The PDK used here is IHP SG13G2 with a modified .lib file: the timing, capacitance and power values were changed, while the .lef, .gds and wire RC files are unchanged. All results below are for the modified .lib, and differ from what the original PDK gives.

===== src/rtl/regfile_pkg.sv =====
// Shared types and default sizing for the 2-read/1-write integer register file.
// No logic, so there is no latency or backpressure.
package regfile_pkg;

    localparam int XLEN_DEFAULT = 32;
    localparam int NREG_DEFAULT = 32;
    localparam int AW_DEFAULT   = 5;

    typedef enum logic {
        RF_CLEAR = 1'b0,
        RF_READY = 1'b1
    } rf_state_t;

    typedef logic [AW_DEFAULT-1:0] reg_idx_t;

endpackage


===== src/rtl/regfile_rd_port.sv =====
// One registered read port: x0 forced to zero, optional write-first bypass (REGFILE_BYPASS_EN).
// Latency 1 cycle; no backpressure, output returns 0 while busy or held in reset.
module regfile_rd_port
    import regfile_pkg::*;
#(
    parameter int XLEN = XLEN_DEFAULT,
    parameter int AW   = AW_DEFAULT
) (
    input  logic            clk,
    input  logic            rst,
    input  logic            busy,
    input  logic [AW-1:0]   raddr,
    input  logic [XLEN-1:0] rf_data,
    input  logic            wr_en,
    input  logic [AW-1:0]   waddr,
    input  logic [XLEN-1:0] wdata,
    output logic [XLEN-1:0] rdata
);

    logic [XLEN-1:0] rdata_q;
    logic [XLEN-1:0] rdata_d;

`ifdef REGFILE_BYPASS_EN
    always_comb begin
        rdata_d = rf_data;
        if (wr_en && (waddr == raddr)) begin
            rdata_d = wdata;
        end
        if (busy || (raddr == '0)) begin
            rdata_d = '0;
        end
    end
`else
    // Read-first build: the write-side inputs are intentionally left unused here.
    logic unused_bypass;
    assign unused_bypass = ^{wr_en, waddr, wdata};

    always_comb begin
        rdata_d = rf_data;
        if (busy || (raddr == '0)) begin
            rdata_d = '0;
        end
    end
`endif

    always_ff @(posedge clk) begin
        if (rst) begin
            rdata_q <= '0;
        end else begin
            rdata_q <= rdata_d;
        end
    end

    assign rdata = rdata_q;

endmodule


===== src/rtl/regfile_2r1w.sv =====
// 32 x XLEN integer register file, 2 sync read ports, 1 write port, x0 = 0, post-reset clear sweep.
// Read/write latency 1 cycle; busy during sweep drops writes and zeroes reads. Bypass: REGFILE_BYPASS_EN.
module regfile_2r1w
    import regfile_pkg::*;
#(
    parameter int XLEN = XLEN_DEFAULT,
    parameter int NREG = NREG_DEFAULT,
    parameter int AW   = AW_DEFAULT
) (
    input  logic            C,
    input  logic            R,
    input  logic            we,
    input  logic [AW-1:0]   waddr,
    input  logic [XLEN-1:0] wdata,
    input  logic [AW-1:0]   raddr1,
    input  logic [AW-1:0]   raddr2,
    output logic [XLEN-1:0] rdata1,
    output logic [XLEN-1:0] rdata2,
    output logic            busy
);

    logic [XLEN-1:0] regs_q [NREG];
    logic [XLEN-1:0] regs_d [NREG];
    rf_state_t       state_q;
    rf_state_t       state_d;
    logic [AW-1:0]   idx_q;
    logic [AW-1:0]   idx_d;
    logic            wr_en;

    always_comb begin
        state_d = state_q;
        idx_d   = idx_q;
        regs_d  = regs_q;
        wr_en   = 1'b0;
        case (state_q)
            RF_CLEAR: begin
                regs_d[idx_q] = '0;
                // idx parks at the last register rather than wrapping back to x0
                if (idx_q == AW'(NREG - 1)) begin
                    state_d = RF_READY;
                end else begin
                    idx_d = idx_q + AW'(1);
                end
            end
            RF_READY: begin
                wr_en = we && (waddr != '0);
                if (wr_en) begin
                    regs_d[waddr] = wdata;
                end
            end
            default: begin
                state_d = RF_CLEAR;
            end
        endcase
    end

    always_ff @(posedge C) begin
        if (R) begin
            state_q <= RF_CLEAR;
            idx_q   <= AW'(1);
        end else begin
            state_q <= state_d;
            idx_q   <= idx_d;
        end
    end

    // Storage has no reset; the sweep provides deterministic contents instead.
    always_ff @(posedge C) begin
        if (!R) begin
            regs_q <= regs_d;
        end
    end

    assign busy = R || (state_q == RF_CLEAR);

    regfile_rd_port #(
        .XLEN (XLEN),
        .AW   (AW)
    ) u_rd_port1 (
        .clk     (C),
        .rst     (R),
        .busy    (busy),
        .raddr   (raddr1),
        .rf_data (regs_q[raddr1]),
        .wr_en   (wr_en),
        .waddr   (waddr),
        .wdata   (wdata),
        .rdata   (rdata1)
    );

    regfile_rd_port #(
        .XLEN (XLEN),
        .AW   (AW)
    ) u_rd_port2 (
        .clk     (C),
        .rst     (R),
        .busy    (busy),
        .raddr   (raddr2),
        .rf_data (regs_q[raddr2]),
        .wr_en   (wr_en),
        .waddr   (waddr),
        .wdata   (wdata),
        .rdata   (rdata2)
    );

endmodule


===== config.mk =====
export PLATFORM = ihp-sg13g2
export DESIGN_NAME = regfile_2r1w
export DESIGN_NICKNAME = d
export VERILOG_FILES = /design/src/rtl/regfile_pkg.sv /design/src/rtl/regfile_rd_port.sv /design/src/rtl/regfile_2r1w.sv
export SDC_FILE = /design/constraint.sdc
export NUM_CORES = 2
export LEC_CHECK = 0
export BUFFER_PORTS_ARGS = -buffer_cell sg13g2_buf_2
export CAP_MARGIN = 20
export CORE_UTILIZATION = 41
export DETAILED_ROUTE_END_ITERATION = 7
export LIB_FILES = /design/modified/sg13g2_stdcell_typ_1p20V_25C.lib
export PLACE_DENSITY_LB_ADDON = 0.25
export SLEW_MARGIN = 10
export SYNTH_ARGS = -nofsm -noshare
export SYNTH_HDL_FRONTEND = slang
export SYNTH_HIERARCHICAL = 1
export SYNTH_SLANG_ARGS = --single-unit

===== constraint.sdc =====
create_clock -name C -period 5.9 [get_ports C]
set_input_delay 0.885 -clock C [delete_from_list [all_inputs] [get_ports C]]
set_output_delay 0.885 -clock C [all_outputs]
set_load 0.01 [all_outputs]

===== ihp-sg13g2_excerpts/config.mk =====
# Some lines of ihp-sg13g2/config.mk
# A value set with ?= is a default, which the design's own settings replace.
export DONT_USE_CELLS += \
sg13g2_lgcp_1 \
sg13g2_sighold \
sg13g2_slgcp_1 \
sg13g2_dfrbp_2
export CORE_MARGIN ?= 17.5
export PLACE_DENSITY ?= 0.65
export MIN_ROUTING_LAYER    ?= Metal2
export MAX_ROUTING_LAYER    ?= Metal5

===== ihp-sg13g2_excerpts/tech.lef =====
# Some lines of ihp-sg13g2/lef/sg13g2_tech.lef
LAYER Metal2
  TYPE ROUTING ;
  DIRECTION VERTICAL ;
  PITCH 0.48 ;
  WIDTH 0.20 ;
END Metal2
LAYER Metal3
  TYPE ROUTING ;
  DIRECTION HORIZONTAL ;
  PITCH 0.42 ;
  WIDTH 0.20 ;
END Metal3
LAYER Metal4
  TYPE ROUTING ;
  DIRECTION VERTICAL ;
  PITCH 0.48 ;
  WIDTH 0.20 ;
END Metal4
LAYER Metal5
  TYPE ROUTING ;
  DIRECTION HORIZONTAL ;
  PITCH 0.42 ;
  WIDTH 0.20 ;
END Metal5
# Some lines of ihp-sg13g2/lef/sg13g2_stdcell.lef
SITE CoreSite
  CLASS CORE ;
  SIZE 0.48 BY 3.78 ;
END CoreSite

===== ihp-sg13g2_excerpts/setRC.tcl =====
# Some lines of ihp-sg13g2/setRC.tcl
# Resistance in kohm and capacitance in pF, per um of wire. Final timing uses extracted values instead.
set_layer_rc -layer Metal2 -resistance 2.53519E-03 -capacitance 1.69121E-04
set_layer_rc -layer Metal3 -resistance 1.54329E-03 -capacitance 1.82832E-04
set_layer_rc -layer Metal4 -resistance 6.31424E-04 -capacitance 1.66454E-04
set_layer_rc -layer Metal5 -resistance 6.84051E-04 -capacitance 8.57431E-05
set_wire_rc -signal -resistance 2.07259E-03 -capacitance 1.73072E-04
set_wire_rc -clock -resistance 2.48603E-03 -capacitance 1.44812E-04

===== ihp-sg13g2_excerpts/modified/cells.lib =====
/* modified .lib: these are not the original PDK's values */
/* An excerpt, not the whole library; the values are the modified ones that the flow read. It holds,
   for a selection of cell families, the type with the most instances after synthesis. It also
   covers part of the worst setup path after layout. Some of that path's arcs have their delay
   table, with only the index points near the path's slews and loads. Where several tables fit an
   arc's edges, the slowest sets its delay; tables that set no delay on this path are left out.
   Further tables are examples, with their first few index points only. Other cells, attributes and
   tables are omitted. */
/* /design/modified/sg13g2_stdcell_typ_1p20V_25C.lib (modified) */
library (sg13g2_stdcell_typ_1p20V_25C) {
  delay_model : table_lookup;
  capacitive_load_unit (1,pf);
  leakage_power_unit : "1pW";
  time_unit : "1ns";
  voltage_unit : "1V";
  nom_voltage : 1.2;
  power_lut_template (POWER_7x7ds1) {
    variable_1 : input_transition_time;
    variable_2 : total_output_net_capacitance;
  }
  lu_table_template (TIMING_DELAY_7x7ds1) {
    variable_1 : input_net_transition;
    variable_2 : total_output_net_capacitance;
  }
  power_lut_template (passive_POWER_7x1ds1) {
    variable_1 : input_transition_time;
  }
  cell (sg13g2_a21o_1) {
    area : 12.7008;
    cell_leakage_power : 79.148;
    pin (X) {
      direction : "output";
      function : "((A1*A2)+B1)";
    }
    pin (A1) {
      direction : "input";
      capacitance : 0.00301651;
      rise_capacitance : 0.00300808;
      fall_capacitance : 0.00302496;
    }
    pin (A2) {
      direction : "input";
      capacitance : 0.00311615;
      rise_capacitance : 0.00316504;
      fall_capacitance : 0.00306724;
    }
    pin (B1) {
      direction : "input";
      capacitance : 0.00292111;
      rise_capacitance : 0.00299252;
      fall_capacitance : 0.00284971;
    }
  }
  cell (sg13g2_a22oi_1) {
    area : 10.8486;
    pin (Y) {
      direction : "output";
      function : "!((A1*A2)+(B1*B2))";
      timing () {
        related_pin : "A1";
        timing_sense : negative_unate;
        timing_type : combinational;
        when : "(A2 * B1)";
        cell_fall (TIMING_DELAY_7x7ds1) {
          index_1 ("0.3294, 0.6408");
          index_2 ("0.001, 0.0234");
          values ( \
            "0.158958, 0.354098", \
            "0.209876, 0.467824" \
          );
        }
      }
    }
    pin (A1) {
      direction : "input";
      capacitance : 0.00344501;
      rise_capacitance : 0.00341943;
      fall_capacitance : 0.00347058;
    }
    pin (A2) {
      direction : "input";
      capacitance : 0.00343622;
      rise_capacitance : 0.00349324;
      fall_capacitance : 0.00337921;
    }
    pin (B1) {
      direction : "input";
      capacitance : 0.00337204;
      rise_capacitance : 0.00352431;
      fall_capacitance : 0.00321978;
    }
    pin (B2) {
      direction : "input";
      capacitance : 0.00334708;
      rise_capacitance : 0.00341746;
      fall_capacitance : 0.00327672;
    }
  }
  cell (sg13g2_and2_1) {
    area : 9.072;
    pin (X) {
      direction : "output";
      function : "(A*B)";
      timing () {
        related_pin : "A";
        timing_sense : positive_unate;
        timing_type : combinational;
        cell_rise (TIMING_DELAY_7x7ds1) {
          index_1 ("0.0186, 0.0966, 0.174");
          index_2 ("0.001, 0.0234");
          values ( \
            "0.0841978, 0.171554", \
            "0.125079, 0.213671", \
            "0.151906, 0.241548" \
          );
        }
      }
    }
    pin (A) {
      direction : "input";
      capacitance : 0.00330533;
      rise_capacitance : 0.00330768;
      fall_capacitance : 0.00330296;
    }
    pin (B) {
      direction : "input";
      capacitance : 0.00329696;
      rise_capacitance : 0.00336635;
      fall_capacitance : 0.00322756;
    }
  }
  cell (sg13g2_and4_1) {
    area : 14.5152;
    cell_leakage_power : 135.199;
    pin (X) {
      direction : "output";
      function : "(A*B*C*D)";
    }
    pin (A) {
      direction : "input";
      capacitance : 0.0030807;
      rise_capacitance : 0.00306332;
      fall_capacitance : 0.00309808;
    }
    pin (B) {
      direction : "input";
      capacitance : 0.00324453;
      rise_capacitance : 0.00328934;
      fall_capacitance : 0.0031997;
    }
    pin (C) {
      direction : "input";
      capacitance : 0.00323855;
      rise_capacitance : 0.00329546;
      fall_capacitance : 0.00318163;
    }
    pin (D) {
      direction : "input";
      capacitance : 0.00324889;
      rise_capacitance : 0.00331808;
      fall_capacitance : 0.0031797;
    }
  }
  cell (sg13g2_buf_1) {
    area : 7.2576;
    pin (X) {
      direction : "output";
      function : "A";
      timing () {
        related_pin : "A";
        timing_sense : positive_unate;
        timing_type : combinational;
        cell_rise (TIMING_DELAY_7x7ds1) {
          index_1 ("0.174, 0.3294, 0.6408, 1.263, 2.5074");
          index_2 ("0.0234, 0.039, 0.0648, 0.108");
          values ( \
            "0.249337, 0.312941, 0.417967, 0.59342", \
            "0.295948, 0.359432, 0.463984, 0.63923", \
            "0.363552, 0.426491, 0.53091, 0.705506", \
            "0.460151, 0.522976, 0.626562, 0.801394", \
            "0.593734, 0.662081, 0.766975, 0.942313" \
          );
        }
      }
    }
    pin (A) {
      direction : "input";
      capacitance : 0.00235393;
      rise_capacitance : 0.00238444;
      fall_capacitance : 0.00232341;
    }
  }
  cell (sg13g2_buf_2) {
    area : 9.072;
    cell_leakage_power : 116.189;
    pin (X) {
      direction : "output";
      function : "A";
      timing () {
        related_pin : "A";
        timing_sense : positive_unate;
        timing_type : combinational;
        cell_rise (TIMING_DELAY_7x7ds1) {
          index_1 ("0.0186, 0.0966, 0.174");
          index_2 ("0.0468, 0.078, 0.1296");
          values ( \
            "0.184255, 0.248152, 0.3532", \
            "0.240496, 0.304322, 0.409298", \
            "0.278026, 0.341951, 0.447056" \
          );
        }
      }
    }
    pin (A) {
      direction : "input";
      capacitance : 0.00272403;
      rise_capacitance : 0.00276952;
      fall_capacitance : 0.00267854;
    }
  }
  cell (sg13g2_dfrbpq_1) {
    area : 48.9888;
    cell_leakage_power : 352.256;
    pin (Q) {
      direction : "output";
      function : "IQ";
      timing () {
        related_pin : "CLK";
        timing_sense : non_unate;
        timing_type : rising_edge;
        cell_rise (TIMING_DELAY_7x7ds1) {
          index_1 ("0.0186, 0.0966, 0.174");
          index_2 ("0.001, 0.0234");
          values ( \
            "0.204769, 0.290238", \
            "0.253987, 0.34021", \
            "0.287613, 0.373677" \
          );
        }
      }
    }
    pin (CLK) {
      direction : "input";
      capacitance : 0.00299125;
      rise_capacitance : 0.0032069;
      fall_capacitance : 0.00273967;
      internal_power () {
        rise_power (passive_POWER_7x1ds1) {
          index_1 ("0.0186, 0.0966");
          values ( \
            "0.00718042, 0.00692933" \
          );
        }
      }
    }
    pin (D) {
      direction : "input";
      capacitance : 0.00153319;
      rise_capacitance : 0.00152229;
      fall_capacitance : 0.0015441;
    }
    pin (RESET_B) {
      direction : "input";
      capacitance : 0.00549359;
      rise_capacitance : 0.00550432;
      fall_capacitance : 0.00548465;
    }
    ff (IQ,IQN) {
      clear : "RESET_B'";
      clocked_on : "CLK";
      next_state : "D";
    }
  }
  cell (sg13g2_inv_1) {
    area : 5.4432;
    cell_leakage_power : 37.8019;
    pin (Y) {
      direction : "output";
      function : "!(A)";
      timing () {
        related_pin : "A";
        timing_sense : negative_unate;
        timing_type : combinational;
        cell_fall (TIMING_DELAY_7x7ds1) {
          index_1 ("0.3294, 0.6408, 1.263");
          index_2 ("0.001, 0.0234");
          values ( \
            "0.0946728, 0.300203", \
            "0.122198, 0.411576", \
            "0.158242, 0.566002" \
          );
        }
      }
    }
    pin (A) {
      direction : "input";
      capacitance : 0.00372769;
      rise_capacitance : 0.00379496;
      fall_capacitance : 0.00366042;
    }
  }
  cell (sg13g2_mux2_1) {
    area : 18.144;
    cell_leakage_power : 150.267;
    pin (X) {
      direction : "output";
      function : "(!S*A0)+(S*A1)";
      timing () {
        related_pin : "A0";
        timing_sense : positive_unate;
        timing_type : combinational;
        cell_rise (TIMING_DELAY_7x7ds1) {
          index_1 ("0.0186, 0.0966");
          index_2 ("0.001, 0.0234, 0.039");
          values ( \
            "0.087094, 0.164946, 0.213881", \
            "0.126244, 0.204463, 0.253504" \
          );
        }
      }
      internal_power () {
        related_pin : "S";
        rise_power (POWER_7x7ds1) {
          index_1 ("0.0186, 0.0966");
          index_2 ("0.001, 0.0234");
          values ( \
            "0.00662604, 0.00690388", \
            "0.00655936, 0.00682311" \
          );
        }
      }
    }
    pin (A0) {
      direction : "input";
      capacitance : 0.00369813;
      rise_capacitance : 0.0037546;
      fall_capacitance : 0.00364165;
    }
    pin (A1) {
      direction : "input";
      capacitance : 0.00383653;
      rise_capacitance : 0.00389278;
      fall_capacitance : 0.00378029;
    }
    pin (S) {
      direction : "input";
      capacitance : 0.00671691;
      rise_capacitance : 0.00677846;
      fall_capacitance : 0.00665536;
    }
  }
  cell (sg13g2_nand4_1) {
    area : 10.8864;
    cell_leakage_power : 43.0387;
    pin (Y) {
      direction : "output";
      function : "!(A*B*C*D)";
      timing () {
        related_pin : "B";
        timing_sense : negative_unate;
        timing_type : combinational;
        cell_rise (TIMING_DELAY_7x7ds1) {
          index_1 ("0.0966, 0.174, 0.3294, 0.6408");
          index_2 ("0.001, 0.0234");
          values ( \
            "0.0862373, 0.198968", \
            "0.109185, 0.249805", \
            "0.138576, 0.329325", \
            "0.175077, 0.445221" \
          );
        }
      }
      internal_power () {
        related_pin : "D";
        rise_power (POWER_7x7ds1) {
          index_1 ("0.0186, 0.0966, 0.174");
          index_2 ("0.001, 0.0234, 0.039");
          values ( \
            "0.00237342, 0.00233529, 0.00233257", \
            "0.0021678, 0.00225069, 0.00219884", \
            "0.00219082, 0.00219409, 0.00221983" \
          );
        }
      }
    }
    pin (A) {
      direction : "input";
      capacitance : 0.00298587;
      rise_capacitance : 0.00301857;
      fall_capacitance : 0.00295316;
    }
    pin (B) {
      direction : "input";
      capacitance : 0.00313075;
      rise_capacitance : 0.00323126;
      fall_capacitance : 0.00303024;
    }
    pin (C) {
      direction : "input";
      capacitance : 0.00315023;
      rise_capacitance : 0.00326396;
      fall_capacitance : 0.00303651;
    }
    pin (D) {
      direction : "input";
      capacitance : 0.00311931;
      rise_capacitance : 0.00324612;
      fall_capacitance : 0.00299252;
    }
  }
  cell (sg13g2_nor2_1) {
    area : 7.2576;
    cell_leakage_power : 43.1202;
    pin (Y) {
      direction : "output";
      function : "!(A+B)";
    }
    pin (A) {
      direction : "input";
      capacitance : 0.00440899;
      rise_capacitance : 0.00436766;
      fall_capacitance : 0.00445031;
    }
    pin (B) {
      direction : "input";
      capacitance : 0.00423264;
      rise_capacitance : 0.00433952;
      fall_capacitance : 0.00412574;
    }
  }
  cell (sg13g2_nor3_1) {
    area : 9.072;
    pin (Y) {
      direction : "output";
      function : "!(A+B+C)";
      timing () {
        related_pin : "A";
        timing_sense : negative_unate;
        timing_type : combinational;
        cell_rise (TIMING_DELAY_7x7ds1) {
          index_1 ("0.0966, 0.174");
          index_2 ("0.0648, 0.108, 0.18");
          values ( \
            "0.806016, 1.2633, 2.02468", \
            "0.832625, 1.29002, 2.05168" \
          );
        }
      }
    }
    pin (A) {
      direction : "input";
      capacitance : 0.00436592;
      rise_capacitance : 0.00430669;
      fall_capacitance : 0.00442514;
    }
    pin (B) {
      direction : "input";
      capacitance : 0.00438228;
      rise_capacitance : 0.00436834;
      fall_capacitance : 0.00439623;
    }
    pin (C) {
      direction : "input";
      capacitance : 0.0042032;
      rise_capacitance : 0.00431546;
      fall_capacitance : 0.00409094;
    }
  }
  cell (sg13g2_o21ai_1) {
    area : 9.072;
    cell_leakage_power : 103.845;
    pin (Y) {
      direction : "output";
      function : "!((A1+A2)*B1)";
      timing () {
        related_pin : "A1";
        timing_sense : negative_unate;
        timing_type : combinational;
        cell_rise (TIMING_DELAY_7x7ds1) {
          index_1 ("0.0186, 0.0966");
          index_2 ("0.001, 0.0234");
          values ( \
            "0.0581521, 0.194555", \
            "0.082953, 0.222748" \
          );
        }
      }
    }
    pin (A1) {
      direction : "input";
      capacitance : 0.00475389;
      rise_capacitance : 0.00488449;
      fall_capacitance : 0.00462328;
    }
    pin (A2) {
      direction : "input";
      capacitance : 0.00471025;
      rise_capacitance : 0.00497383;
      fall_capacitance : 0.00444666;
    }
    pin (B1) {
      direction : "input";
      capacitance : 0.00452558;
      rise_capacitance : 0.00465246;
      fall_capacitance : 0.00439869;
    }
  }
  cell (sg13g2_or4_1) {
    area : 14.5152;
    cell_leakage_power : 106.734;
    pin (X) {
      direction : "output";
      function : "(A+B+C+D)";
      timing () {
        related_pin : "A";
        timing_sense : positive_unate;
        timing_type : combinational;
        cell_rise (TIMING_DELAY_7x7ds1) {
          index_1 ("0.0186, 0.0966, 0.174");
          index_2 ("0.001, 0.0234");
          values ( \
            "0.0722785, 0.146794", \
            "0.118374, 0.192726", \
            "0.150227, 0.225901" \
          );
        }
      }
    }
    pin (A) {
      direction : "input";
      capacitance : 0.00305366;
      rise_capacitance : 0.0030692;
      fall_capacitance : 0.00303812;
    }
    pin (B) {
      direction : "input";
      capacitance : 0.00294664;
      rise_capacitance : 0.00298805;
      fall_capacitance : 0.00290523;
    }
    pin (C) {
      direction : "input";
      capacitance : 0.00290798;
      rise_capacitance : 0.00296814;
      fall_capacitance : 0.00284784;
    }
    pin (D) {
      direction : "input";
      capacitance : 0.0028111;
      rise_capacitance : 0.00293415;
      fall_capacitance : 0.00268805;
    }
  }
  cell (sg13g2_tiehi) {
    area : 7.2576;
    cell_leakage_power : 27.2911;
    pin (L_HI) {
      direction : "output";
      function : "1";
    }
  }
}

# results with the modified .lib
Word-level counts from Yosys, hierarchy flattened --
Index checks and enable logic that the tools add are counted.
Storage, ports and cells: register bits 1094, bits in latches 0, memory bits (writable) 0, ROM bits 0, bits of input ports 50, output and inout port bits 65, logic and storage cells 82, memories 0
Cells by class: $add $sub $neg 1, $mul 0, divide/modulo/power cells 0, order comparisons 6, equality and inequality tests 2, shifts and indexed selects 0, muxes and demuxes 15, bitwise operators 9, reductions and logical operators 13
Operators by type and width (count):
- $pmux W1024 S2 | 1
- $and A1024 B1024 Y1024 | 1
- $bwmux W1024 | 1
- $mux W1024 | 1
- $not A1024 Y1024 | 1
- $bmux W32 S5 | 2
- $demux W32 S5 | 2
- $mux W32 | 6
- $ge A6 B6 Y1 const B | 4
- $not A5 Y6 | 4
- $lt A6 B1 Y1 const B | 2
- $logic_not A5 Y1 | 2
- $add A5 B1 Y5 const B | 1
- $eq A5 B5 Y1 const B | 1
- $reduce_bool A5 Y1 | 1
- $reduce_and A2 Y1 | 2
- $reduce_or A2 Y1 | 2
- $logic_and A1 B1 Y1 | 3
- $logic_or A1 B1 Y1 | 3
- $not A1 Y1 | 3
- $mux W1 | 2
- $ne A2 B1 Y1 const B | 1

Longest topological paths before layout --
depth after elaboration 8, depth in mapped cells 12, mapped depth without buffers 6

Hierarchy --
Netlist, hierarchy kept.
By module, submodules not included:
- regfile_2r1w | instances 1, cells each 6401, area each 118525.8 µm², sequential area each 50458.5 µm²
- regfile_rd_port | instances 2, cells each 72, area each 1986.8 µm², sequential area each 1567.6 µm²

Least setup slack after synthesis --
OpenSTA, ideal clock, no wires.
path type input to output, from in R, to out busy, data arrival time 1.765 ns, data required time 5.015 ns, path slack 3.250 ns, stages 7, path buffers 5, cells stage by stage buf_4 -> nor2_2 -> buf_8 -> inv_8 -> buf_16 -> buf_8 -> buf_2
On the way: word-level cells in the longest chain between the ends 1
RTL lines:
- start: declaration | line regfile_2r1w.sv:11 | input logic R,
- $logic_or A1 B1 Y1 | line regfile_2r1w.sv:74 | assign busy = R || (state_q == RF_CLEAR);
- end: declaration | line regfile_2r1w.sv:19 | output logic busy
Every way passes these cells.

Worst setup path after layout --
from in raddr1[1], to reg u_rd_port1.rdata_q[24], in the netlist u_rd_port1/rdata[24]
On the way: word-level cells in the longest chain between the ends 4, elaborated cells between the ends (all ways) 7, classes of those cells mux: 3; bitwise: 1; reduce/logical: 3
RTL lines:
- start: declaration | line regfile_2r1w.sv:15 | input logic [AW-1:0] raddr1,
- $not A5 Y6 (not written as such) | line regfile_2r1w.sv:84 | .rf_data (regs_q[raddr1]),
- $bmux W32 S5 | line regfile_2r1w.sv:84
- $mux W32 (not written as such) (2 in a row) | line regfile_2r1w.sv:84
- end signal: assignment | line regfile_rd_port.sv:50 | rdata_q <= rdata_d;
- end: declaration | line regfile_rd_port.sv:20 | logic [XLEN-1:0] rdata_q;
Parallel ways exist; a longest one is shown, timed or not. The select of a mux whose other input is x is not followed. A chain may end at the register's enable or synchronous reset.

Cells and area after synthesis, for the excerpt's cell types --
Instances and area:
- dfrbpq_1 | count 1094, area of all instances 53593.7 µm²
- o21ai_1 | count 723, area of all instances 6559.1 µm²
- nand4_1 | count 630, area of all instances 6858.4 µm²
- mux2_1 | count 485, area of all instances 8799.8 µm²
- buf_2 | count 431, area of all instances 3910.0 µm²
- a21o_1 | count 367, area of all instances 4661.2 µm²
- nor2_1 | count 366, area of all instances 2656.3 µm²
- and4_1 | count 281, area of all instances 4078.8 µm²
- inv_1 | count 198, area of all instances 1077.8 µm²
- buf_1 | count 171, area of all instances 1241.0 µm²
- a22oi_1 | count 140, area of all instances 1518.8 µm²
- or4_1 | count 117, area of all instances 1698.3 µm²
- and2_1 | count 113, area of all instances 1025.1 µm²
- nor3_1 | count 33, area of all instances 299.4 µm²
- tiehi | count 3, area of all instances 21.8 µm²
- types not in the excerpt (23) | count 1393, area of all instances 24499.8 µm²
- total | count 6545, area of all instances 122499.4 µm²

Worst setup path after layout, arc by arc --
With extracted wires. A load is pins plus wire; the timer also models wire resistance, so a delay can differ from the table's value at that load.
Launch: path type input to register, arrival at the input port 0.8850 ns
Arcs:
- buf_2 | pins A -> X, transitions rise -> rise, input wire delay 0.0001 ns, input slew 0.0002 ns, fanout 6, load 0.0766 pF, cell delay 0.2291 ns
- buf_1 | pins A -> X, transitions rise -> rise, input wire delay 0.0038 ns, input slew 0.2357 ns, fanout 7, load 0.0584 pF, cell delay 0.4093 ns
- inv_1 | pins A -> Y, transitions rise -> fall, input wire delay 0.0006 ns, input slew 0.3538 ns, fanout 1, load 0.0076 pF, cell delay 0.1588 ns
- nor3_1 | pins A -> Y, transitions fall -> rise, input wire delay 0.0001 ns, input slew 0.1190 ns, fanout 7, load 0.1334 pF, cell delay 1.5366 ns
- buf_1 | pins A -> X, transitions rise -> rise, input wire delay 0.0075 ns, input slew 1.9959 ns, fanout 8, load 0.0922 pF, cell delay 0.8180 ns
- a22oi_1 | pins A1 -> Y, transitions rise -> fall, input wire delay 0.0047 ns, input slew 0.5617 ns, fanout 1, load 0.0158 pF, cell delay 0.3566 ns
- nand4_1 | pins B -> Y, transitions fall -> rise, input wire delay 0.0004 ns, input slew 0.2666 ns, fanout 1, load 0.0050 pF, cell delay 0.1574 ns
- and2_1 | pins A -> X, transitions rise -> rise, input wire delay 0.0000 ns, input slew 0.1479 ns, fanout 1, load 0.0034 pF, cell delay 0.1523 ns
End of the path: data arrival time 4.7206 ns, data required time 6.4244 ns, path slack 1.7038 ns

# results with the modified .lib
==> impl_metrics.csv <==
group,metric,value,unit
outcome,status,"finished with violations",
outcome,violations,"fanout limit",
floorplanning,num_io_pins,115,
critical_path,worstSetupEndpointType,"flip-flop",
clocking,cts_resized,0,
critical_path,crit_top_cell,"buf_1",
floorplanning,rows,144,
sta,fanout_violations,2,
critical_path,crit_chain,"buf_2 -> buf_1 -> inv_1 -> nor3_1 -> buf_1 -> a22oi_1 -> nand4_1 -> and2_1",
route,wl_metal3,202,mm
place,portBuffers,114,
floorplanning,dieArea,338000,um2
clocking,clock_latency,0.71,ns
sta,period_minus_slack,4.20,ns
place,routabilityCongestion,0.578,
clocking,numCtsBuffers,186,
sta,fin_skew,0.0275,ns
sta,fin_crit_sh,71.1,%
sta,slew_viol_final,0,
critical_path,cp_data_arrival_time,4.72,ns
worst_hold_path,worstHoldStart,"regs_q[994]$_DFFE_PP_",
route,wl_per_cell,51.7,um
floorplanning,core,297000,um2
critical_path,reg2reg_from,"idx_q[0]$_SDFFE_PP1P_",
critical_path,worstPathMaxFanout,8,
clocking,path_clk_slew,0.04,ns
cells_and_area,n_fill_cell,17300,
global_route,grt_pass1_wl,569,mm
sta,fmax,238,MHz
sta,tightest_slew,2.00,ns
route,top_layer,"Metal5",
sta,tns,0,ns
route,dr.pass1.iters,5,
critical_path,crit_buf_inv,4,
pwr,ir_drop,0.00325,V
global_route,grt_pass1_vias,59000,
place,hpwl,325,mm
sta,max_slew_margin,20.4,%
global_route,track_usage,15.6,%
critical_path,cp_slowest_stage_delay,1.54,ns
cells_and_area,nNetsFinal,8225,
route,wl_metal4,39.0,mm
route,ant_nets,0,
synthesis,yosys_warnings,5,
route,post-route-drc-count,0,
clocking,cts_buffer_depth,4,
clocking,cts_tree,"built",
clocking,cts_setup_buffers,0,
critical_path,startpoint_type,"input port",
synthesis,syn_inst,6544,
cells_and_area,multi_input_area,55800,um2
synthesis,netlist_area,122000,um2
clocking,cts.sinks,1094,
global_route,antenna_found_initial,10,
sta,finalHoldViolations,0,
job,cap_violations,0,
critical_path,cp_top_family,"simple AND/OR/NAND/NOR gates",
cells_and_area,area_delta_synth_final,12.1,%
floorplanning,die_y,582,um
floorplanning,initial_core_util,41.2,%
critical_path,worstSetupStartpoint,"raddr1[1]",
cells_and_area,drive_gt1_share,6.09,%
synthesis,syn_area_per_cell,18.7,um2
route,avgViaCountPerCell,7.64,
pwr,power.leakage,5330,nW
clocking,cts_root_buffer,"buf_16",
route,drt-total-wl,424,mm
worst_hold_path,hold_path_class,"flip-flop to flip-flop",
sta,setup_viol,0,
floorplanning,tap-cell-count,0,
route,dr_total_vias,62500,
global_route,grt.overflow.total,0,
floorplanning,die_x,582,um
cells_and_area,utilization,46.2,%
route,wl_metal2,178,mm
critical_path,cp.required,6.42,ns
clocking,cts_hold_buf,0,
route,initialDrtViolationCount,6344,
critical_path,path_class,"input port to flip-flop",
clocking,cts.htree.levels,5,
pwr,power.density,102,nW/um2
cells_and_area,regArea,53600,um2
critical_path,cp_slowest_cell,"nor3_1",
global_route,grt_max_degree,17,
sta,grt_setup_unrepaired,"false",
layout make-up:
class	instances	area share, %
flip-flops and latches	1094	39.0
clock buffers	195	6.44
multi-input cells	4310	40.6
clock inverters	1	0.00528
diodes	4	0.0159
repair buffers	1287	7.31
tie cells	1094	5.78
inverters	202	0.822
power by group:
| group | internal [W] | switching [W] | total (W) |
|---|---|---|---|
| logic | 0.000376 | 0.000861 | 0.00124 |
| registers | 0.00656 | 0.0000722 | 0.00664 |
| clock network | 0.00355 | 0.00263 | 0.00619 |
| total | 0.0105 | 0.00357 | 0.0141 |
placed cells by master (no fill, tap or decap), drive strengths merged, types with 11 or more instances in the layout:
master  count
or2        11
nand2     432
tiehi    1094
mux4      281
nor4       94
a22oi     140
nor2      369
buf      1482
a21o      367
or4       117
a221oi     27
and4      281
nand2b     33
nand4     630
mux2      485
nor3       43
a21oi      11
dfrbpq   1094
inv       203
o21ai     723
and2      113
nor2b      19
nand3     116
through the flow:
stage                     setup WS [ns]  area (um2)  power [W]  hold WS (ns)  std cells
after CTS                          1.99      137000     0.0139         0.375       8183
after floorplan                    3.25      130000    0.00753         0.366       7635
after detailed placement           1.16      128000    0.00789         0.385       7987
after global placement             1.13      128000    0.00789         0.382       7987
after global routing               1.74      137000     0.0143         0.339       8184
final                              1.70      137000     0.0141         0.401       8187
state kept, by name (all words and copies together) (netlist names):
| register | cells |
|---|---|
| u_rd_port1/rdata | 32 |
| u_rd_port2/rdata | 32 |
| state_q | 1 |
| regs_q | 1024 |
| idx_q | 5 |
routing by layer:
metal | GRT usage (%) | vias to the layer above
Metal5 | 0.356 | -
Metal4 | 1.83 | 271
Metal3 | 27.2 | 4186
Metal2 | 33.7 | 30600
Metal1 | - | 27500
path summary, 6_finish.rpt:
kind                                          end  slack, ns  depth (start not counted)
setup / recovery  u_rd_port1/rdata[24]$_SDFF_PP0_       1.70                          8
hold / removal              regs_q[994]$_DFFE_PP_       0.40                          1
setup reg to reg            regs_q[456]$_DFFE_PP_       2.02                          7
hold reg to reg             regs_q[994]$_DFFE_PP_       0.40                          1
Note: power is estimated with default switching activity, not from simulation.
